## src/rtl/logic_unit_pkg.sv

```systemverilog
// Shared op codes, FSM state encoding and helpers for the pipelined logic unit.
package logic_unit_pkg;

  localparam logic [2:0] OP_AND     = 3'd0;
  localparam logic [2:0] OP_OR      = 3'd1;
  localparam logic [2:0] OP_XOR     = 3'd2;
  localparam logic [2:0] OP_NAND    = 3'd3;
  localparam logic [2:0] OP_NOR     = 3'd4;
  localparam logic [2:0] OP_XNOR    = 3'd5;
  localparam logic [2:0] OP_ACC_OR  = 3'd6;
  localparam logic [2:0] OP_ACC_XOR = 3'd7;

  typedef enum logic {
    ST_IDLE  = 1'b0,
    ST_ACCUM = 1'b1
  } state_t;

  function automatic logic is_acc_op(input logic [2:0] op);
    return (op == OP_ACC_OR) || (op == OP_ACC_XOR);
  endfunction

endpackage

```

## src/rtl/logic_unit_alu.sv

```systemverilog
// Combinational bitwise a-op-b; the accumulate ops fold their beat with plain OR/XOR.
module logic_unit_alu
  import logic_unit_pkg::*;
#(
  parameter int WIDTH = 16
) (
  input  logic [WIDTH-1:0] a,
  input  logic [WIDTH-1:0] b,
  input  logic [2:0]       op,
  output logic [WIDTH-1:0] y
);

  function automatic logic gate_bit(input logic x, input logic z, input logic [2:0] sel);
    logic r;
    case (sel)
      OP_AND:     r = x & z;
      OP_OR:      r = x | z;
      OP_XOR:     r = x ^ z;
      OP_NAND:    r = ~(x & z);
      OP_NOR:     r = ~(x | z);
      OP_XNOR:    r = ~(x ^ z);
      OP_ACC_OR:  r = x | z;
      OP_ACC_XOR: r = x ^ z;
      default:    r = x ^ z;
    endcase
    return r;
  endfunction

  generate
    for (genvar gi = 0; gi < WIDTH; gi++) begin : g_bit
      assign y[gi] = gate_bit(a[gi], b[gi], op);
    end
  endgenerate

endmodule

```

## src/rtl/logic_unit_pipe.sv

```systemverilog
// Registered WIDTH-bit logic unit with valid/ready handshake and multi-beat OR/XOR accumulation.
// Optional out_parity port is enabled by defining LOGIC_UNIT_PARITY_EN.
module logic_unit_pipe
  import logic_unit_pkg::*;
#(
  parameter int WIDTH     = 16,
  parameter int MAX_BEATS = 15,
  parameter int CNT_W     = $clog2(MAX_BEATS + 1)
) (
  input  logic             clk,
  input  logic             rst,
  input  logic             in_valid,
  output logic             in_ready,
  input  logic [WIDTH-1:0] in_a,
  input  logic [WIDTH-1:0] in_b,
  input  logic [2:0]       in_op,
  input  logic             in_last,
  output logic             out_valid,
  input  logic             out_ready,
  output logic [WIDTH-1:0] out_data,
  output logic [CNT_W-1:0] out_count,
`ifdef LOGIC_UNIT_PARITY_EN
  output logic             err,
  output logic             out_parity
`else
  output logic             err
`endif
);

  state_t           state_reg;
  logic [2:0]       lock_op_reg;
  logic [WIDTH-1:0] acc_reg;
  logic [CNT_W-1:0] cnt_reg;
  logic             out_valid_reg;
  logic [WIDTH-1:0] out_data_reg;
  logic [CNT_W-1:0] out_count_reg;
  logic             err_reg;

  logic [WIDTH-1:0] ab_next;
  logic [WIDTH-1:0] fold_next;
  logic [CNT_W-1:0] cnt_inc;
  logic             accept;
  logic             op_change;
  logic             continue_seq;
  logic             emit;
  logic [WIDTH-1:0] emit_data;
  logic [CNT_W-1:0] emit_count;

  logic_unit_alu #(.WIDTH(WIDTH)) u_alu (
    .a  (in_a),
    .b  (in_b),
    .op (in_op),
    .y  (ab_next)
  );

  assign in_ready     = !out_valid_reg || out_ready;
  assign accept       = in_valid && in_ready;
  assign op_change    = (state_reg == ST_ACCUM) && (in_op != lock_op_reg);
  assign continue_seq = (state_reg == ST_ACCUM) && !op_change;
  assign fold_next    = (lock_op_reg == OP_ACC_OR) ? (acc_reg | ab_next) : (acc_reg ^ ab_next);
  // Count saturates so a long sequence never reports a wrapped beat count.
  assign cnt_inc      = (cnt_reg >= CNT_W'(MAX_BEATS)) ? CNT_W'(MAX_BEATS) : cnt_reg + CNT_W'(1);

  // An op change falls through to the idle handling, so only a continuing sequence folds.
  always_comb begin
    emit_data  = continue_seq ? fold_next : ab_next;
    emit_count = continue_seq ? cnt_inc : CNT_W'(1);
    if (continue_seq) begin
      emit = accept && in_last;
    end else begin
      emit = accept && !(is_acc_op(in_op) && !in_last);
    end
  end

`ifdef LOGIC_UNIT_PARITY_EN
  logic out_parity_reg;
  assign out_parity = out_parity_reg;
`endif

  always_ff @(posedge clk) begin
    if (rst) begin
      state_reg     <= ST_IDLE;
      lock_op_reg   <= 3'd0;
      acc_reg       <= '0;
      cnt_reg       <= '0;
      out_valid_reg <= 1'b0;
      out_data_reg  <= '0;
      out_count_reg <= '0;
      err_reg       <= 1'b0;
`ifdef LOGIC_UNIT_PARITY_EN
      out_parity_reg <= 1'b0;
`endif
    end else begin
      err_reg <= accept && op_change;

      if (out_valid_reg && out_ready) begin
        out_valid_reg <= 1'b0;
      end

      if (emit) begin
        out_valid_reg <= 1'b1;
        out_data_reg  <= emit_data;
        out_count_reg <= emit_count;
`ifdef LOGIC_UNIT_PARITY_EN
        out_parity_reg <= ^emit_data;
`endif
      end

      if (accept) begin
        if (continue_seq && !in_last) begin
          acc_reg <= fold_next;
          cnt_reg <= cnt_inc;
        end else if (!continue_seq && is_acc_op(in_op) && !in_last) begin
          acc_reg     <= ab_next;
          cnt_reg     <= CNT_W'(1);
          lock_op_reg <= in_op;
          state_reg   <= ST_ACCUM;
        end else begin
          acc_reg   <= '0;
          cnt_reg   <= '0;
          state_reg <= ST_IDLE;
        end
      end
    end
  end

  assign out_valid = out_valid_reg;
  assign out_data  = out_data_reg;
  assign out_count = out_count_reg;
  assign err       = err_reg;

endmodule

```

## config.mk

```make
export PLATFORM = asap7
export DESIGN_NAME = logic_unit_pipe
export DESIGN_NICKNAME = d
export VERILOG_FILES = /design/src/rtl/logic_unit_pkg.sv /design/src/rtl/logic_unit_alu.sv /design/src/rtl/logic_unit_pipe.sv
export SDC_FILE = /design/constraint.sdc
export NUM_CORES = 1
export LEC_CHECK = 0
export ABC_CLOCK_PERIOD_IN_PS = 630
export BUFFER_PORTS_ARGS = -buffer_cell BUFx2_ASAP7_75t_R
export CAP_MARGIN = 20
export CELL_PAD_IN_SITES_DETAIL_PLACEMENT = 1
export CELL_PAD_IN_SITES_GLOBAL_PLACEMENT = 1
export CORE_AREA = 1.2 1.2 15.4 15.6
export CORNER = WC
export CTS_CLUSTER_SIZE = 28
export DETAILED_ROUTE_END_ITERATION = 10
export DIE_AREA = 0 0 16.6 16.8
export PLACE_DENSITY_LB_ADDON = 0.12
export SYNTH_ARGS = -nofsm -noshare
export SYNTH_HDL_FRONTEND = slang
export SYNTH_HIERARCHICAL = 1
export SYNTH_MINIMUM_KEEP_SIZE = 0
export SYNTH_SLANG_ARGS = --single-unit
```

## constraint.sdc

```tcl
# times in ps, capacitances in fF
create_clock -name clk -period 630 [get_ports clk]
set_input_delay 0 -clock clk [delete_from_list [all_inputs] [get_ports clk]]
set_output_delay 0 -clock clk [all_outputs]
set_load 3 [all_outputs]
```

==> results of run 1 <==
-- cells in the mapped netlist (all sizes together) --
| master | count | area, sq um |
|---|---|---|
| OA21 | 70 | 7.14 |
| INV | 66 | 2.96 |
| BUF | 50 | 4.64 |
| DFFHQN | 46 | 13.4 |
| OA211 | 46 | 5.37 |
| AND3 | 36 | 3.15 |
| NAND2 | 36 | 3.15 |
| OR2 | 33 | 2.89 |
| AO21 | 22 | 1.92 |
| OR3 | 22 | 1.92 |
| AND2 | 21 | 2.01 |
| OR4 | 20 | 2.04 |
| AO221 | 16 | 2.33 |
| AOI21 | 9 | 1.05 |
| AOI211 | 4 | 0.700 |
| XOR2 | 4 | 0.642 |
| NOR2 | 3 | 0.321 |
| XNOR2 | 3 | 0.525 |
| AND4 | 2 | 0.204 |
| AND5 | 1 | 0.292 |
| NOR3 | 1 | 0.292 |
-- area by class of cell --
cell class / instances / share of cell area (%)
flip-flops and latches: 46 / 21.4
clock buffers: 8 / 1.45
multi-input cells: 349 / 57.5
inverters: 66 / 4.73
well taps: 104 / 4.85
repair buffers: 86 / 10.0
-- power by group --
part | internal [uW] | switching (uW)
combinational | 33.1 | 32.7
clock | 19.9 | 23.0
sequential | 73.3 | 1.62
-- per-stage QoR --
step	setup WS [ps]	cell area [sq um]	power [uW]	hold WS, ps	utilization [%]
6_report	139	62.5	184	10.4	31.5
2_1_floorplan	205	57.0	133	16.8	-
4_1_cts	133	62.5	186	9.03	31.5
5_1_grt	112	62.5	192	8.44	31.5
3_5_place_dp	115	60.6	144	48.7	30.5
3_3_place_gp	116	60.6	143	47.1	30.5
-- per-layer routing --
metal	vias to the layer above	track usage (%)	wire [microns]
M3	180	12.9	699
M4	24	1.75	100
M7	-	0	0
M2	2551	15.5	681
M6	0	0	0
M5	0	1.32	28
M1	1851	-	-
-- critical path: stages (launching register included) --
cell      delay, ps
DFFHQNx1        113
XOR2x2           68
AND5x2           79
OR3x1            34
BUFx2            91
AOI211x1         51
AOI211x1         27
-- path summary, 6_finish.rpt --
| check | startpoint | endpoint | slack (ps) | cells past startpoint |
|---|---|---|---|---|
| worst min register to register | out_count[3]$_SDFFE_PP0P_ | out_count[3]$_SDFFE_PP0P_ | 85 | 1 |
| worst max-delay path | lock_op_reg[2]$_SDFFE_PP0P_ | out_data[14]$_SDFFE_PP0P_ | 139 | 6 |
| worst max register to register | lock_op_reg[2]$_SDFFE_PP0P_ | out_data[14]$_SDFFE_PP0P_ | 139 | 6 |
| worst min-delay path | in_valid | cnt_reg[1]$_SDFFE_PP0P_ | 10 | 5 |
-- logic make-up after synthesis --
family                    count (synthesis)  synth area share [%]
buffers and inverters                   116                  13.3
DFF                                      46                  23.5
xor gates and xnor gates                  7                  2.05
and+or+nand+nor                         175                  28.6
AOI/OAI and AO/OA                       167                  32.5
==> summary.txt, run 1 <==
Yosys
  • Mean Syn Cell Area: 0.111 sq um
  • Yosys reg bits: 46
  • Syn. warnings: 33
  • Post-synthesis cell count: 511
  • Register area share after synthesis: 23.5%
  • Syn_nets: 551
  • Synth unique cells: 28
  • Synthesized area: 57.0 sq um

Final layout
  • Area of the multi-input gates: 36.0 sq um
  • Post-Layout Cell Count: 659
  • Layout area overhead: 9.80%
  • Share of layout cells above drive strength 1: 49.4%
  • Layout Nets: 594
  • Register area: 13.4 sq um
  • Commonest non-fill, non-tap cell in the layout: BUFx2
  • Most frequent cells in the layout: BUFx2, OA21x2, INVx1
  • ANT cells: 0
  • Fillcell total: 1199

Route
  • DR pass1 iterations: 4
  • Antenna viol nets, final: 0
  • Initial DRC count: 172
  • Routed via count: 4606
  • Drt total wl: 1510 microns
  • Drt wl/cell: 2.29 microns
  • DRC viols: 0
  • Vias per cell: 6.99

Die
  • Site Rows: 52
  • Die Y: 16.8 microns
  • I/O pins: 63
  • Initial Util: 28.7%
  • Core area: 199 sq um
  • Chip width: 16.6 microns
  • Die area: 279 sq um

Timing
  • Post-route clock period utilization: 77.9%
  • FMAX: 2040 MHz
  • # setup viols final: 0
  • Min Clock Period, post-route: 491 ps
  • Endpoints failing hold: 0
  • Worst Tran Pin Value: 208 ps
  • RSZ-0062 raised after global routing: no
  • Setup TNS: 0 ps
  • Final-report max-slew violation count: 0
  • Slew headroom: 35.0%
  • Worst Skew: 5.57 ps

Placed design
  • Post-DP HPWL: 1040 microns
  • Cells after DPL: 636
  • RePlAce Congestion: 0.529
  • Port Buf Inserts: 62

Outcome
  • Status: finished, final reports clean

Global route
  • Vias in the first global route: 4432
  • GRT Residual Overflow: 0
  • First-pass GRT wire length: 2340 microns
  • Largest net degree at the start of global routing: 43
  • GRT Total Usage: 6.50%

Setup path
  • Kind of critical path: reg -> reg
  • Crit path max fanout: 24
  • CP startpoint kind: register
  • Worst EP arrival: 552 ps
  • Crit path required time: 691 ps
  • CP Capture Type: register

Pwr
  • Peak VDD IR: 0.00109 V
  • Leak Pwr: 0.745 uW
  • P per Cell Area: 2950 nW/um^2

Clock network
  • CTS tree: built
  • Post-CTS Setup Inserts: 0
  • Worst-Skew Late Latency: 85 ps
  • PostCTS Resize Cnt: 0
  • CTS Buf Count: 5
  • CTS max path bufs: 2
  • Hold-fix buffers at CTS: 15
  • Root Driver: BUFx4
  • Clock slew at reported path FFs: 42 ps
  • H-tree depth: 2
  • # clock sinks: 46

Hold path
  • Worst hold path class: in -> reg

Flow run
  • Max Cap Viol: 0
Note: power is estimated with default switching activity, not from simulation.
==> run 2, diff against run 1 <==
--- a/config.mk
+++ b/config.mk
@@ -5,7 +5,7 @@
 export SDC_FILE = /design/constraint.sdc
 export NUM_CORES = 1
 export LEC_CHECK = 0
-export ABC_CLOCK_PERIOD_IN_PS = 630
+export ABC_CLOCK_PERIOD_IN_PS = 470
 export BUFFER_PORTS_ARGS = -buffer_cell BUFx2_ASAP7_75t_R
 export CAP_MARGIN = 20
 export CELL_PAD_IN_SITES_DETAIL_PLACEMENT = 1
==> constraint.sdc (replaced) <==
# times in ps, capacitances in fF
create_clock -name clk -period 470 [get_ports clk]
set_input_delay 0 -clock clk [delete_from_list [all_inputs] [get_ports clk]]
set_output_delay 0 -clock clk [all_outputs]
set_load 3 [all_outputs]
==> run 2 against run 1 <==
Compared with the run above: setup slack got worse by 120 ps; global-route usage fell by 0.089 points; die area did not move; clock skew rose by 0.92 ps; utilization rose by 0.48 points.
==> summary.txt, run 2 (synthesized netlist as in run 1, its figures left out) <==
Outcome
  • Status: finished, final reports clean

Timing
  • FMAX: 2210 MHz
  • # setup viols final: 0
  • Worst Tran Pin Value: 135 ps
  • Slew headroom: 57.8%
  • Endpoints failing hold: 0
  • Worst Skew: 6.48 ps
  • Min Clock Period, post-route: 452 ps
  • Setup TNS: 0 ps
  • Final-report max-slew violation count: 0
  • Post-route clock period utilization: 96.2%

Setup path
  • Crit path max fanout: 24
  • CP Capture Type: register
  • Crit path required time: 529 ps
  • Worst EP arrival: 511 ps
  • CP startpoint kind: register
  • Worst reg2reg endpoint: out_data[14]$_SDFFE_PP0P_
  • Launch point of the worst reg-to-reg path: lock_op_reg[2]$_SDFFE_PP0P_
  • Kind of critical path: reg -> reg
  • Worst-case reg-to-reg path depth: 6
  • R2R Setup Slk: 18 ps

Placed design
  • Post-DP HPWL: 1040 microns
  • Cells after DPL: 646
  • Port Buf Inserts: 62
  • RePlAce Congestion: 0.528

Route
  • DRC viols: 0
  • Drt total wl: 1490 microns
  • DR pass1 iterations: 4
  • Antenna viol nets, final: 0
  • Drt wl/cell: 2.22 microns
  • Routed via count: 4648
  • Initial DRC count: 83
  • Vias per cell: 6.94

Final layout
  • Layout Nets: 605
  • Most frequent cells in the layout: BUFx2, OA21x2, INVx1
  • Share of layout cells above drive strength 1: 50.4%
  • Post-Layout Cell Count: 670
  • Layout area overhead: 11.5%
  • ANT cells: 0
  • Commonest non-fill, non-tap cell in the layout: BUFx2

Clock network
  • Clock slew at reported path FFs: 41 ps
  • Root Driver: BUFx4
  • CTS tree: built
  • CTS Buf Count: 5
  • Worst-Skew Late Latency: 84 ps
  • CTS max path bufs: 2
  • # clock sinks: 46
  • H-tree depth: 2

Global route
  • GRT Total Usage: 6.41%
  • GRT Residual Overflow: 0
  • First-pass GRT wire length: 2310 microns
  • Vias in the first global route: 4514
  • Largest net degree at the start of global routing: 33

Pwr
  • P per Cell Area: 3890 nW/um^2
  • Peak VDD IR: 0.00106 V
  • Leak Pwr: 0.765 uW

Hold path
  • Hold_sp: rst
  • Hold Path Depth: 4
  • Worst hold path class: in -> reg
  • Hold path endpoint: out_data[14]$_SDFFE_PP0P_

Die
  • I/O pins: 63
  • Core area: 199 sq um
  • Site Rows: 52
  • Die area: 279 sq um
  • Die Y: 16.8 microns
  • Initial Util: 28.7%
  • Chip width: 16.6 microns

Flow run
  • Max Cap Viol: 0
## run 2: cell count changes in the layout (fill, tap and decap cells not counted), sizes merged
cell,delta
BUF,+11
## run 2: how the worst max path moves through the flow
stage,startpoint,end,slack [ps],cells past startpoint
global placement,in_op[2],out_data[14]$_SDFFE_PP0P_,13,8
detailed placement,in_op[2],out_data[5]$_SDFFE_PP0P_,13,8
floorplan,lock_op_reg[2]$_SDFFE_PP0P_,acc_reg[12]$_SDFFE_PP0P_,45,7
CTS,lock_op_reg[0]$_SDFFE_PP0P_,out_data[14]$_SDFFE_PP0P_,17,6
finish,lock_op_reg[2]$_SDFFE_PP0P_,out_data[14]$_SDFFE_PP0P_,18,6
global route,lock_op_reg[2]$_SDFFE_PP0P_,out_data[14]$_SDFFE_PP0P_,-0.4,6
## run 2: critical path, stage by stage (launching register included)
cell	delay, ps
DFFHQNx1	104
XOR2x2	65
AND5x2	90
OR3x1	39
BUFx5	57
AOI211x1	38
AOI211x1	28
## run 2: through the flow
step	area (sq um)	total power (uW)	setup WS, ps	hold WS, ps	util, %
global placement	61.4	192	13.2	48.3	30.9
CTS	63.4	249	16.9	5.05	31.9
floorplan	57.0	178	45.0	16.8	-
detailed placement	61.4	193	13.0	48.9	30.9
global route	63.5	256	-0.415	8.12	32.0
finish	63.5	247	17.8	6.59	32.0
## run 2: report_power, final
part | leakage, uW | internal (uW) | switching, uW | total (uW)
Sequential | 0.126 | 98.3 | 2.07 | 101
Combinational | 0.624 | 45.0 | 44.2 | 89.7
Clock | 0.0153 | 26.7 | 29.8 | 56.5
Total | 0.765 | 170 | 76.1 | 247
## run 2: what timing repair did
item,in CTS,in global routing
endpoints found under the hold margin,13,0
gates resized for setup,0,0
setup buffers,0,1
hold buffers,15,0
setup endpoints to repair,0,1
## run 2: final cells by class
cell class,count,area (sq um)
timing repair buffer,97,7.25
tap,104,3.03
clock buffer,8,0.904
sequential,46,13.4
inverter,66,2.96
fill,1216,135
multi-input combinational,349,36.0
## run 2: layer usage
layer | track usage (%) | share of wire, % | routed length (microns) | vias up
M1 | - | - | - | 1873
M2 | 15.1 | 45 | 669 | 2560
M3 | 12.9 | 47 | 700 | 189
M4 | 1.44 | 5.5 | 82 | 26
M5 | 1.51 | 2.2 | 33 | 0
M6 | 0 | 0 | 0 | 0
M7 | 0 | 0 | 0 | -
==> run 3, diff against run 2 <==
--- a/config.mk
+++ b/config.mk
@@ -8,13 +8,11 @@
 export ABC_CLOCK_PERIOD_IN_PS = 470
 export BUFFER_PORTS_ARGS = -buffer_cell BUFx2_ASAP7_75t_R
 export CAP_MARGIN = 20
-export CELL_PAD_IN_SITES_DETAIL_PLACEMENT = 1
-export CELL_PAD_IN_SITES_GLOBAL_PLACEMENT = 1
-export CORE_AREA = 1.2 1.2 15.4 15.6
+export CORE_AREA = 1.2 1.2 11.2 11.4
 export CORNER = WC
 export CTS_CLUSTER_SIZE = 28
 export DETAILED_ROUTE_END_ITERATION = 10
-export DIE_AREA = 0 0 16.6 16.8
+export DIE_AREA = 0 0 12.4 12.6
 export PLACE_DENSITY_LB_ADDON = 0.12
 export SYNTH_ARGS = -nofsm -noshare
 export SYNTH_HDL_FRONTEND = slang
==> run 3 against run 2 <==
Compared with the run above: final cell count is 4.5% lower; die area is 44% lower; critical path type unchanged; critical path depth stayed put; non-clock buffer count stayed put; clock skew is 1.0 ps higher; combinational power is 1% lower; register-to-register slack better by 5 ps; via count is 0.84% higher; utilization is 31 points higher; highest routed layer unchanged; worst hold slack better by 3.7 ps.
==> summary.txt, run 3 (synthesized netlist as in run 1, its figures left out) <==
Setup path
  • CP Capture Type: register
  • Slowest cell on the critical path: DFFHQNx1
  • Kind of critical path: reg -> reg
  • R2R Setup Slk: 23 ps
  • Max stage delay on crit path: 118 ps
  • CP startpoint kind: register
  • Worst-case reg-to-reg path depth: 6
  • CP Buf/Inv Count: 1
  • Launch point of the worst reg-to-reg path: lock_op_reg[1]$_SDFFE_PP0P_
  • Worst reg2reg endpoint: out_count[0]$_SDFFE_PP0P_
  • Worst-path cell chain: XOR2x2 -> AND5x2 -> BUFx2 -> NOR3x2 -> AND4x1 -> AOI211x1
  • Critical path's top delay family: simple AND/OR/NAND/NOR gates
  • Worst EP arrival: 516 ps
  • Crit path required time: 539 ps
  • CP Launch Point: lock_op_reg[1]$_SDFFE_PP0P_
  • Crit path capture: out_count[0]$_SDFFE_PP0P_
  • Worst path depth: 6
  • Crit path max fanout: 17

Route
  • Routed via count: 4687
  • M2 Wirelength: 436 microns
  • Vias per cell: 7.32
  • DR WL M3: 568 microns
  • WL M4: 133 microns
  • DR pass1 iterations: 4
  • Initial DRC count: 142
  • DRC viols: 0
  • Drt total wl: 1170 microns
  • Drt wl/cell: 1.83 microns
  • Antenna viol nets, final: 0

Final layout
  • Layout Nets: 605
  • ANT cells: 0
  • Commonest non-fill, non-tap cell in the layout: BUFx2
  • Share of layout cells above drive strength 1: 50.4%
  • Layout area overhead: 9.62%
  • Most frequent cells in the layout: BUFx2, OA21x2, INVx1
  • Post-Layout Cell Count: 640

Timing
  • Final-report max-slew violation count: 0
  • Post-route clock period utilization: 95.1%
  • FMAX: 2240 MHz
  • # setup viols final: 0
  • Setup TNS: 0 ps
  • Worst Skew: 7.52 ps
  • Slew headroom: 61.2%
  • RSZ-0062 raised after global routing: no
  • Endpoints failing hold: 0
  • Hold WS: 10.3 ps
  • Min Clock Period, post-route: 447 ps
  • Worst Tran Pin Value: 124 ps

Clock network
  • CTS Buf Count: 5
  • # clock sinks: 46
  • CTS max path bufs: 2
  • H-tree depth: 2
  • Worst-Skew Late Latency: 85 ps
  • CTS tree: built
  • Clock slew at reported path FFs: 63 ps
  • Root Driver: BUFx2

Placed design
  • Post-DP HPWL: 813 microns
  • RePlAce Congestion: 0.547
  • Cells after DPL: 611
  • Port Buf Inserts: 62

Die
  • Core area: 99.3 sq um
  • Die area: 156 sq um
  • I/O pins: 63
  • Site Rows: 37
  • Die Y: 12.6 microns
  • Initial Util: 57.4%
  • Chip width: 12.4 microns

Global route
  • First-pass GRT wire length: 1900 microns
  • Largest net degree at the start of global routing: 46
  • GRT Total Usage: 9.03%
  • GRT Residual Overflow: 0
  • Vias in the first global route: 4247

Pwr
  • Peak VDD IR: 0.00171 V
  • Leak Pwr: 0.757 uW
  • P per Cell Area: 3820 nW/um^2

Hold path
  • Worst hold path class: in -> reg

Outcome
  • Status: finished, final reports clean

Flow run
  • Max Cap Viol: 0
## run 3: area by class of cell
class | instances | area (sq um)
repair buffers | 97 | 7.20
multi-input cells | 349 | 36.0
clock buffers | 8 | 0.758
fillers | 572 | 36.8
well taps | 74 | 2.16
inverters | 66 | 2.96
flip-flops and latches | 46 | 13.4
## run 3: worst min path at each step
stage               cells after the start  slack [ps]  startpoint                     endpoint
floorplan                               2          17     in_last      cnt_reg[1]$_SDFFE_PP0P_
global placement                        3          47     in_last      cnt_reg[2]$_SDFFE_PP0P_
detailed placement                      3          47     in_last      cnt_reg[2]$_SDFFE_PP0P_
CTS                                     4           4    in_op[0]  lock_op_reg[0]$_SDFFE_PP0P_
global route                            6           6     in_last      cnt_reg[2]$_SDFFE_PP0P_
finish                                  6          10     in_last      cnt_reg[2]$_SDFFE_PP0P_
## run 3: metal layers
layer / up-vias / GRT usage, % / part of all wire (%)
M2: 2471 / 20.9 / 37
M5: 0 / 2.52 / 2.8
M7: - / 0 / 0
M3: 309 / 18.1 / 48
M4: 33 / 2.37 / 11
M1: 1874 / - / -
M6: 0 / 0 / 0
## run 3: timing repair
action                     CTS  global route
hold buffers                16             2
hold endpoints to repair    13             2
setup buffers                0             3
setup endpoints to repair    0             2
gates resized for setup      0             1
## run 3: report_power, final
group,switching [uW],leakage (uW),total [uW],internal [uW]
registers,2.19,0.126,101,98.3
logic,42.7,0.620,88.4,45.1
clock network,29.5,0.0118,49.6,20.2
total,74.4,0.757,239,164
## run 3: worst reg2reg max path, delay by kind of cell (launching register included)
family | cells | stage delay (ps)
compound gates | 1 | 21
xor+xnor | 1 | 70
buf+inv | 1 | 51
flops | 1 | 118
simple gates | 3 | 172
## run 3: per-stage QoR
stage	worst slack, ps	cell area [sq um]	power, uW	util (%)
global route	10.5	62.4	246	62.9
CTS	7.19	62.1	238	62.5
detailed placement	24.2	60.1	190	60.6
finish	23.3	62.4	239	62.9
floorplan	45.0	57.0	178	-
global placement	27.7	60.1	189	60.6
